$ cat src/rtl/timer_pkg.sv
// ============================================================================
//  Module      : timer_pkg
//  Description : Shared constants and types for the memory-mapped timer.
//  Revision    : 1.0 - initial release
// ============================================================================
`default_nettype none

package timer_pkg;

    typedef enum logic [1:0] {
        IDLE = 2'd0,
        LOAD = 2'd1,
        CNT  = 2'd2,
        INT  = 2'd3
    } state_e;

    localparam logic [1:0] ADDR_CTRL   = 2'd0;
    localparam logic [1:0] ADDR_PRESET = 2'd1;
    localparam logic [1:0] ADDR_COUNT  = 2'd2;

    localparam int EN      = 0;
    localparam int MODE_LO = 1;
    localparam int MODE_HI = 2;
    localparam int IM      = 3;
    localparam int CTRL_W  = 4;

    localparam logic [1:0] MODE_ONESHOT = 2'b00;
    localparam logic [1:0] MODE_RELOAD  = 2'b01;

    // Only the reload code reloads; the two undefined codes behave as one-shot.
    function automatic logic is_reload(input logic [1:0] mode);
        return (mode == MODE_RELOAD);
    endfunction

endpackage : timer_pkg

`default_nettype wire

$ cat src/rtl/timer_counter.sv
// ============================================================================
//  Module      : timer_counter
//  Description : Programmable 32-bit down-counter with interrupt, bus slave.
//  Revision    : 1.0 - initial release
// ============================================================================
`default_nettype none

module timer_counter
    import timer_pkg::*;
(
    input  logic        clk,
    input  logic        rst,
    input  logic [1:0]  Addr,
    input  logic        We,
    input  logic [31:0] DataIn,
    output logic [31:0] DataOut,
    output logic        IRQ
);

    state_e              state_q, state_d;
    logic [CTRL_W-1:0]   ctrl_q, ctrl_d;
    logic [31:0]         preset_q, preset_d;
    logic [31:0]         count_q, count_d;
    logic                irq_pend_q, irq_pend_d;

    logic                w_wr_ctrl;
    logic                w_wr_preset;
    logic                w_enable;
    logic                w_reload;

    assign w_wr_ctrl   = We && (Addr == ADDR_CTRL);
    assign w_wr_preset = We && (Addr == ADDR_PRESET);
    assign w_enable    = ctrl_q[EN];
    assign w_reload    = is_reload(ctrl_q[MODE_HI:MODE_LO]);

    always_ff @(posedge clk) begin
        if (rst) begin
            state_q    <= IDLE;
            ctrl_q     <= '0;
            preset_q   <= '0;
            count_q    <= '0;
            irq_pend_q <= 1'b0;
        end else begin
            state_q    <= state_d;
            ctrl_q     <= ctrl_d;
            preset_q   <= preset_d;
            count_q    <= count_d;
            irq_pend_q <= irq_pend_d;
        end
    end

    always_comb begin
        state_d    = state_q;
        ctrl_d     = ctrl_q;
        preset_d   = preset_q;
        count_d    = count_q;
        irq_pend_d = irq_pend_q;

        case (state_q)
            IDLE: begin
                if (w_enable) begin
                    state_d = LOAD;
                end
            end
            LOAD: begin
                count_d = preset_q;
                state_d = CNT;
            end
            CNT: begin
                // Expiring at 1 or 0 makes a preset of 0 behave like 1 and stops wrap-around.
                if (!w_enable) begin
                    state_d = IDLE;
                end else if (count_q > 32'd1) begin
                    count_d = count_q - 32'd1;
                end else begin
                    count_d    = '0;
                    irq_pend_d = 1'b1;
                    state_d    = INT;
                end
            end
            INT: begin
                if (w_reload) begin
                    count_d    = preset_q;
                    irq_pend_d = 1'b0;
                    state_d    = w_enable ? CNT : IDLE;
                end else begin
                    ctrl_d[EN] = 1'b0;
                    state_d    = IDLE;
                end
            end
            default: begin
                state_d = IDLE;
            end
        endcase

        if (w_wr_preset) begin
            preset_d = DataIn;
        end

        // A CPU write to CTRL overrides the hardware Enable clear and acknowledges the interrupt.
        if (w_wr_ctrl) begin
            ctrl_d     = DataIn[CTRL_W-1:0];
            irq_pend_d = 1'b0;
        end
    end

    always_comb begin
        DataOut = '0;
        case (Addr)
            ADDR_CTRL:   DataOut = {{(32-CTRL_W){1'b0}}, ctrl_q};
            ADDR_PRESET: DataOut = preset_q;
            ADDR_COUNT:  DataOut = count_q;
            default:     DataOut = '0;
        endcase
    end

    assign IRQ = irq_pend_q & ctrl_q[IM];

endmodule : timer_counter

`default_nettype wire

$ cat config.mk
export PLATFORM = asap7
export DESIGN_NAME = timer_counter
export DESIGN_NICKNAME = d
export VERILOG_FILES = /design/src/rtl/timer_pkg.sv /design/src/rtl/timer_counter.sv
export SDC_FILE = /design/constraint.sdc
export NUM_CORES = 1
export LEC_CHECK = 0
export ABC_CLOCK_PERIOD_IN_PS = 250
export BUFFER_PORTS_ARGS = -buffer_cell BUFx2_ASAP7_75t_R
export CORE_ASPECT_RATIO = 1.4
export CORE_MARGIN = 1
export CORE_UTILIZATION = 50
export CORNER = BC
export DETAILED_ROUTE_END_ITERATION = 6
export HOLD_SLACK_MARGIN = 5.0
export PLACE_DENSITY_LB_ADDON = 0.1
export SKIP_LAST_GASP = 1
export SLEW_MARGIN = 10
export SYNTH_ARGS = -nofsm -noshare
export SYNTH_HDL_FRONTEND = slang
export SYNTH_SLANG_ARGS = --single-unit
$ cat constraint.sdc
# times in ps, capacitances in fF
create_clock -name clk -period 250 [get_ports clk]
set_input_delay 25 -clock clk [delete_from_list [all_inputs] [get_ports clk]]
set_output_delay 25 -clock clk [all_outputs]
set_load 1 [all_outputs]
==> flow_metrics.env, run 1 <==
export IMPL_grt_ovfl_total=0
export IMPL_r2r_slack_ps=25
export IMPL_final_cells=688
export IMPL_clkLatencyLatePin_ps=48
export IMPL_grt_max_degree=33
export IMPL_nets=625
export IMPL_ff2ff_path_depth=7
export IMPL_syn_avg_cell_area_um2=0.128
export IMPL_power_leakage_nw=48.6
export IMPL_root_buffer="BUFx4"
export IMPL_synth_top_cell_area_share_pct=33.6
export IMPL_grt_usage_pct=10.4
export IMPL_rr_endpoint="count_q[28]"
export IMPL_cp_arrival_ps=271
export IMPL_synth_fp_nets=519
export IMPL_status="complete, no violations"
export IMPL_hold_class="in -> reg"
export IMPL_ir_drop_mv=5.42
export IMPL_place_hpwl_mm=1.03
export IMPL_worstHoldStart="DataIn[10]"
export IMPL_hold_viol_final=0
export IMPL_cp_required_ps=295
export IMPL_initial_core_util_pct=51.0
export IMPL_cts_path_max_buffers=2
export IMPL_synthArstFlopShare_pct=0
export IMPL_clock_sinks=71
export IMPL_slew_headroom_pct=68.3
export IMPL_yosys_warnings=1
export IMPL_synthFlopType="DFFHQNx1"
export IMPL_yosys_top_cells_area="DFFHQNx1, OAI22x1, OA211x2"
export IMPL_die_w_um=11.4
export IMPL_stdcell_area_um2=73.4
export IMPL_ys_seq_area_share_pct=33.6
export IMPL_numCtsBuffers=9
export IMPL_final_util_pct=60.6
export IMPL_synth_distinct_cells=31
export IMPL_tns_ps=0
export IMPL_first_global_vias=4843
export IMPL_diodes=0
export IMPL_period_needed_ps=225
export IMPL_setup_viol=0
export IMPL_synth_area_leader_cell="DFFHQNx1"
export IMPL_drive_above_1_share_pct=42.2
export IMPL_fmax_ghz=4.44
export IMPL_placeableCoreArea_um2=121
export IMPL_numPortBuffers=69
export IMPL_hold_end="preset_q[10]"
export IMPL_via_count=5032
export IMPL_syn_cell_area_um2=61.7
export IMPL_min_path_cells=3
export IMPL_drtIter0Drc=170
export IMPL_vias_per_cell=7.31
export IMPL_path_class="reg -> reg"
export IMPL_yosysMostFrequentCell="DFFHQNx1"
export IMPL_fin_ws_ps=24.9
export IMPL_rsz0062_at_grt="no"
export IMPL_drv_cap=0
export IMPL_seqCellArea_um2=20.7
export IMPL_wl_mm=1.43
export IMPL_critPathLaunchType="flop"
export IMPL_antenna_left=0
export IMPL_place_area_um2=68.8
export IMPL_skew_ps=3.77
export IMPL_wl_per_cell_um=2.07
export IMPL_synth_cells=482
export IMPL_path_clk_slew_ps=19
export IMPL_rows=48
export IMPL_post_route_period_util_pct=90.0
export IMPL_cp_end_kind="flop"
export IMPL_regToRegStartpoint="count_q[10]"
export IMPL_place_gp_congestion=0.574
export IMPL_pre_cts_ws_ps=28.5
export IMPL_grt_first_pass_wirelength_mm=2.29
export IMPL_power_density_nw_per_um2=12800
export IMPL_dr_pass1_iters=4
export IMPL_drv_slew=0
export IMPL_area_delta_synth_final_pct=19.0
export IMPL_place_inst=635
export IMPL_tightest_slew_ps=101
export IMPL_drcViolationCount=0
export IMPL_dieArea_um2=172
export IMPL_ys_seq_elements=71
export IMPL_synth_common_cells="DFFHQNx1, INVx1, NAND2x1"
export IMPL_h_tree_depth=3
export IMPL_io_pins=70
export IMPL_cts_tree="done"
export IMPL_die_h_um=15.1
export IMPL_nFillCells=706
export IMPL_crit_fanout=17
export IMPL_multi_input_area_um2=35.4
-- power by group --
part	total, mW	switching [mW]	leakage [nW]	internal [mW]
Combinational	0.155	0.0752	35.4	0.0793
Sequential	0.460	0.0166	11.7	0.443
Clock	0.323	0.165	1.46	0.158
Total	0.937	0.257	48.6	0.680
-- logic make-up (layout without fill, tap and decap cells) --
kind of cell / Yosys count / after routing / synth area share, %
buf+inv: 90 / 200 / 9.12
simple gates: 138 / 138 / 21.9
xor+xnor: 3 / 3 / 0.780
compound gates: 180 / 180 / 34.6
flops: 71 / 71 / 33.6
-- metal layers --
| layer | track usage, % | vias up | routed length [um] |
|---|---|---|---|
| M4 | 2.98 | 54 | 107 |
| M1 | - | 1984 | - |
| M5 | 3.06 | 0 | 48 |
| M2 | 22.3 | 2730 | 533 |
| M7 | 0 | - | 0 |
| M3 | 21.9 | 264 | 736 |
| M6 | 0 | 0 | 0 |
-- critical path, stage by stage (launching register included) --
cell	delay (ps)
DFFHQNx1	59
AND4x1	33
AND4x2	30
AO21x1	17
BUFx3	27
OAI21x1	10
AO21x1	18
AO32x1	21
-- worst max-delay path by stage --
stage,start,endpoint,slack (ps)
5_1_grt,state_q[1],count_q[18],22
6_report,count_q[10],count_q[28],25
3_3_place_gp,count_q[11],count_q[28],31
4_1_cts,count_q[10],count_q[1],30
2_1_floorplan,count_q[2],count_q[19],33
3_5_place_dp,count_q[20],count_q[28],28
-- per-stage QoR --
stage               power [mW]  hold WS (ps)
finish                   0.937          7.52
global route             0.959          5.03
CTS                      0.939          6.62
detailed placement       0.617          44.9
global placement         0.616          44.5
floorplan                0.586          30.2
-- placed cells by master, fill, tap and decap left out, types with 9 or more instances in the layout --
cell / n
NAND2x1: 46
AND4x1: 17
OAI22x1: 35
OAI21x1: 22
AND2x2: 26
BUFx4: 9
AO32x1: 27
OA21x2: 18
AND3x1: 13
OA211x2: 37
BUFx3: 28
AOI21x1: 12
BUFx2: 107
INVx1: 47
DFFHQNx1: 71
AO21x1: 20
NOR2x1: 9
-- area by class of cell --
cell class | count | area share (%)
clock buffers | 11 | 2.01
clock inverters | 4 | 0.437
flip-flops and latches | 71 | 28.2
inverters | 47 | 2.80
multi-input cells | 321 | 48.2
well taps | 96 | 3.81
repair buffers | 138 | 14.6
-- sequential cells by signal, summed over array words and instances (netlist names) --
| name | count |
|---|---|
| count_q | 32 |
| irq_pend_q | 1 |
| state_q | 2 |
| preset_q | 32 |
| ctrl_q | 4 |
-- what timing repair did --
item	4_1_cts	5_1_grt
endpoints found under the setup margin	0	0
setup buffers	0	0
hold buffers	35	3
resized for setup	0	0
hold endpoints to repair	39	3
Power figures use the tool's default switching activity.
==> run 2: changes to the inputs <==
- SETUP_SLACK_MARGIN: not set -> 50.0
==> run 2 against run 1 <==
Net effect:
- sequential cell count stayed put
- critical path type unchanged
- combinational power is 8% higher
- global-route usage is 0.67 points higher
- maximum frequency is 7.7% higher
==> flow_metrics.env, run 2 (synthesis results as in run 1) <==
export IMPL_drv_slew=0
export IMPL_hold_class="in -> reg"
export IMPL_grt_first_pass_wirelength_mm=2.45
export IMPL_biggestRegsByFlops="count_q (32), preset_q (32), ctrl_q (4)"
export IMPL_status="complete, no violations"
export IMPL_worstHoldStart="DataIn[28]"
export IMPL_drcViolationCount=0
export IMPL_path_clk_slew_ps=20
export IMPL_wl_per_cell_um=2.11
export IMPL_diodes=0
export IMPL_h_tree_depth=3
export IMPL_multi_input_area_um2=36.1
export IMPL_path_class="reg -> reg"
export IMPL_crit_fanout=5
export IMPL_power_density_nw_per_um2=12600
export IMPL_vias_per_cell=7.39
export IMPL_layout_commonest_cell="BUFx2"
export IMPL_cts_path_max_buffers=2
export IMPL_cts_tree="done"
export IMPL_ir_drop_mv=4.72
export IMPL_numPortBuffers=69
export IMPL_grt_max_degree=65
export IMPL_tns_ps=0
export IMPL_cp_end_kind="flop"
export IMPL_skew_ps=4.00
export IMPL_cp_required_ps=296
export IMPL_rr_endpoint="count_q[17]"
export IMPL_wl_mm=1.53
export IMPL_r2r_slack_ps=41
export IMPL_numCtsBuffers=9
export IMPL_first_global_vias=5180
export IMPL_antenna_left=0
export IMPL_min_path_cells=3
export IMPL_grt_usage_pct=11.1
export IMPL_seqCellArea_um2=20.9
export IMPL_drtIter0Drc=81
export IMPL_die_h_um=15.1
export IMPL_place_area_um2=69.7
export IMPL_tightest_slew_ps=81.7
export IMPL_grt_ovfl_total=0
export IMPL_nFillCells=702
export IMPL_regToRegStartpoint="count_q[12]"
export IMPL_power_leakage_nw=56.4
export IMPL_ff2ff_path_depth=7
export IMPL_rsz0062_at_grt="yes"
export IMPL_slew_headroom_pct=74.5
export IMPL_place_inst=640
export IMPL_initial_core_util_pct=51.0
export IMPL_period_needed_ps=209
export IMPL_fmax_ghz=4.79
export IMPL_dr_pass1_iters=4
export IMPL_place_hpwl_mm=1.03
export IMPL_place_gp_congestion=0.583
export IMPL_rows=48
export IMPL_dieArea_um2=172
export IMPL_critPathLaunchType="flop"
export IMPL_drv_cap=0
export IMPL_nets=662
export IMPL_cp_arrival_ps=255
export IMPL_via_count=5368
export IMPL_clock_sinks=71
export IMPL_clkLatencyLatePin_ps=48
export IMPL_stdcell_area_um2=78.1
export IMPL_total_power_mw=0.981
export IMPL_hold_end="preset_q[28]"
export IMPL_die_w_um=11.4
export IMPL_setup_viol=0
export IMPL_io_pins=70
export IMPL_final_cell_mix="BUFx2, BUFx3, DFFHQNx1, INVx1, NAND2x1"
export IMPL_post_route_period_util_pct=83.6
export IMPL_placeableCoreArea_um2=121
export IMPL_hold_viol_final=0
export IMPL_drive_above_1_share_pct=49.0
export IMPL_final_cells=726
export IMPL_area_delta_synth_final_pct=26.6
export IMPL_root_buffer="BUFx4"
==> run 2: how the worst max path moves through the flow <==
stage,slack (ps),cells past startpoint,startpoint,end
6_report,41,7,count_q[12],count_q[17]
5_1_grt,38,7,count_q[10],count_q[28]
4_1_cts,42,7,count_q[11],count_q[28]
3_5_place_dp,25,7,count_q[11],count_q[28]
3_3_place_gp,28,7,count_q[11],count_q[28]
2_1_floorplan,38,6,count_q[1],count_q[19]
==> run 2: critical path: stages, from the launching register on <==
cell	delay [ps]
DFFHQNx2	50
AND4x1	28
AND4x2	30
AOI21x1	20
BUFx6f	21
AND3x1	12
AO33x2	27
OA21x2	17
==> run 2: cell type report <==
cell class                      instances  area share [%]
Multi-Input combinational cell        323            46.3
Clock inverter                          5           0.560
Tap cell                               96            3.58
Clock buffer                           11            2.03
Timing Repair Buffer                  173            18.2
Inverter                               47            2.65
Sequential cell                        71            26.7
==> run 2: where the power goes <==
group / total [mW] / internal, mW / switching [mW] / leakage (nW)
sequential: 0.459 / 0.443 / 0.0159 / 12.2
clock: 0.354 / 0.179 / 0.175 / 1.70
combinational: 0.168 / 0.0878 / 0.0797 / 42.4
total: 0.981 / 0.710 / 0.271 / 56.4
==> run 2: stage by stage <==
stage / worst slack (ps) / util [%] / hold slack (ps)
after floorplan: 38.1 / - / 30.2
after global placement: 28.0 / 57.6 / 44.6
after detailed placement: 25.3 / 57.6 / 44.9
after CTS: 42.2 / 63.8 / 5.95
after global routing: 38.0 / 64.5 / 5.18
final: 41.1 / 64.5 / 6.48
==> run 2: routing by layer <==
metal	global-route usage, %	vias to the layer above	routed length (um)
M7	0	-	0
M6	0	0	0
M5	3.34	0	52
M4	2.60	64	131
M3	24.3	324	816
M2	22.9	2917	529
M1	-	2063	-
==> run 2: timing repair <==
action                                  CTS  global route
pin swaps                                15             6
hold buffers                             35             1
setup buffers                            22             7
gates cloned                              5             0
gates resized for setup                  19             3
hold endpoints to repair                 39             1
endpoints found under the setup margin   27            30
==> run 3: changes to the inputs <==
- ABC_AREA: not set -> 1
- ABC_CLOCK_PERIOD_IN_PS: 250 -> 205
- clock period: 250 -> 205 ps (I/O delays scaled with it)
==> run 3 against run 2 <==
Net effect:
- synthesized cell count grew 22%
- wire length grew 6.7%
- final cell count grew 26%
- core utilization grew 5.2 points
- worst hold slack lost 0.62 ps
- first-iteration DRC count grew 11%
- design area grew 22%
- global-route usage shrank 0.42 points
- die area grew 11%
- power grew 84%
- largest cell class unchanged
- largest power group is now combinational cells
==> flow_metrics.env, run 3 <==
export IMPL_status="complete, no violations"
export IMPL_hold_worst_slack_ps=5.86
export IMPL_drtIter0Drc=90
export IMPL_ys_seq_area_share_pct=29.6
export IMPL_period_needed_ps=188
export IMPL_crit_fanout=2
export IMPL_antenna_left=0
export IMPL_hold_viol_final=0
export IMPL_synth_fp_nets=625
export IMPL_place_gp_congestion=0.544
export IMPL_setup_viol=0
export IMPL_grt_max_degree=35
export IMPL_io_pins=70
export IMPL_dieArea_um2=192
export IMPL_final_util_pct=69.8
export IMPL_area_delta_synth_final_pct=36.6
export IMPL_yosys_warnings=1
export IMPL_cp_arrival_ps=168
export IMPL_root_buffer="BUFx4"
export IMPL_clkLatencyLatePin_ps=48
export IMPL_synth_common_cells="NAND2x1, INVx1, AOI21x1, DFFHQNx1, NOR2x1"
export IMPL_grt_first_pass_wirelength_mm=2.69
export IMPL_place_hpwl_mm=1.11
export IMPL_power_leakage_nw=69.5
export IMPL_ys_seq_elements=71
export IMPL_wl_per_cell_um=1.78
export IMPL_die_h_um=16.0
export IMPL_drv_cap=0
export IMPL_cp_required_ps=185
export IMPL_synthFlopType="DFFHQNx1"
export IMPL_post_route_period_util_pct=91.8
export IMPL_cp_end_kind="output port"
export IMPL_drcViolationCount=0
export IMPL_nFillCells=782
export IMPL_ir_drop_mv=6.86
export IMPL_cts_path_max_buffers=2
export IMPL_h_tree_depth=3
export IMPL_rows=51
export IMPL_wl_mm=1.63
export IMPL_total_power_mw=1.80
export IMPL_synth_distinct_cells=24
export IMPL_grt_ovfl_total=0
export IMPL_clock_sinks=71
export IMPL_diodes=0
export IMPL_regToRegStartpoint="count_q[2]"
export IMPL_r2r_slack_ps=17
export IMPL_cts_tree="done"
export IMPL_via_count=5822
export IMPL_initial_core_util_pct=51.1
export IMPL_rsz0062_at_grt="yes"
export IMPL_path_clk_slew_ps=18
export IMPL_path_class="reg -> out"
export IMPL_numCtsBuffers=9
export IMPL_synth_cells=588
export IMPL_setup_worst_path_end="DataOut[1]"
export IMPL_synth_top_cell_area_share_pct=29.6
export IMPL_skew_ps=3.28
export IMPL_drv_slew=0
export IMPL_vias_per_cell=6.35
export IMPL_yosysMostFrequentCell="NAND2x1"
export IMPL_critPathLaunchType="flop"
export IMPL_slew_headroom_pct=72.1
export IMPL_layout_commonest_cell="BUFx3"
export IMPL_syn_cell_area_um2=69.9
export IMPL_syn_avg_cell_area_um2=0.119
export IMPL_critical_path_startpoint="count_q[1]"
export IMPL_ff2ff_path_depth=9
export IMPL_biggestRegsByFlops="count_q (32), preset_q (32), ctrl_q (4)"
export IMPL_numPortBuffers=69
export IMPL_power_density_nw_per_um2=18900
export IMPL_final_cell_mix="BUFx3, BUFx2, NAND2x1, AOI21x1, DFFHQNx1"
export IMPL_placeableCoreArea_um2=137
export IMPL_dr_pass1_iters=4
export IMPL_nets=847
export IMPL_place_inst=760
export IMPL_rr_endpoint="count_q[22]"
export IMPL_tightest_slew_ps=89.1
export IMPL_final_cells=917
export IMPL_synth_area_leader_cell="DFFHQNx1"
export IMPL_fmax_ghz=5.31
export IMPL_die_w_um=12.0
export IMPL_grt_usage_pct=10.6
export IMPL_drive_above_1_share_pct=52.4
export IMPL_tns_ps=0
export IMPL_synthArstFlopShare_pct=0
export IMPL_yosys_top_cells_area="DFFHQNx1, NAND2x1, AOI21x1"
export IMPL_first_global_vias=5879
export IMPL_hold_class="in -> reg"
==> run 3: cell types whose count changed after synthesis, sizes merged, moves of 17 or more <==
cell and change:
AND4 -18, AO21 +17, AO22 +28, AO32 -27, AOI21 +59, INV +35, NAND2 +65, NOR2 +40
OAI22 -35
==> run 3: worst min-delay path by stage <==
stage               from    endpoint  slack (ps)  cells after the start
6_report         Addr[0]  irq_pend_q           6                      4
5_1_grt          Addr[0]  irq_pend_q           6                      4
4_1_cts          Addr[0]  irq_pend_q           6                      4
3_5_place_dp   DataIn[1]   ctrl_q[1]          39                      2
3_3_place_gp   DataIn[1]   ctrl_q[1]          39                      2
2_1_floorplan  DataIn[1]   ctrl_q[1]          26                      1
==> run 3: where the power goes <==
group	internal [mW]	total (mW)	switching [mW]	leakage [nW]
clock network	0.229	0.433	0.204	1.68
logic	0.373	0.775	0.403	55.7
registers	0.568	0.597	0.0290	12.1
==> run 3: what timing repair did <==
item / in CTS / in global routing
cloned: 7 / 0
hold buffers: 66 / 0
setup buffers: 52 / 16
resized for setup: 104 / 24
pin swaps: 25 / 11
setup endpoints to repair: 66 / 66
hold endpoints to repair: 37 / 0
==> run 3: cell families after synthesis <==
kind of cell / share of synthesized area [%]
compound gates: 31.8
xor+xnor: 3.90
flops: 29.6
simple gates: 25.5
buf+inv: 9.12
==> run 3: layout make-up <==
| type | instances | area (um2) | share of cell area [%] |
|---|---|---|---|
| clock buffers | 13 | 1.78 | 1.86 |
| clock inverters | 3 | 0.248 | 0.260 |
| inverters | 82 | 4.21 | 4.41 |
| multi-input cells | 402 | 43.9 | 46.0 |
| flip-flops and latches | 71 | 20.9 | 21.9 |
| well taps | 102 | 2.97 | 3.12 |
| repair buffers | 244 | 21.4 | 22.5 |
==> run 3: per-layer routing <==
metal	vias to the layer above	part of all wire (%)	wire length (um)	track usage (%)
M2	3156	34	553	20.3
M3	235	57	932	25.1
M1	2372	-	-	-
M7	-	0	0	0
M6	0	0	0	0
M4	59	5.4	88	2.06
M5	0	3.5	57	3.46
==> run 3: through the flow <==
stage,cell area (um2),setup slack [ps]
floorplan,70.5,12.8
global placement,78.9,8.60
detailed placement,78.9,2.61
CTS,93.4,17.3
global route,95.4,10.8
finish,95.4,16.7
==> run 3: critical path, cell delays in order (launching register included) <==
cell      delay (ps)
DFFHQNx1          47
BUFx3             18
INVx2              6
AO22x2            18
AO21x1            17
BUFx3             13
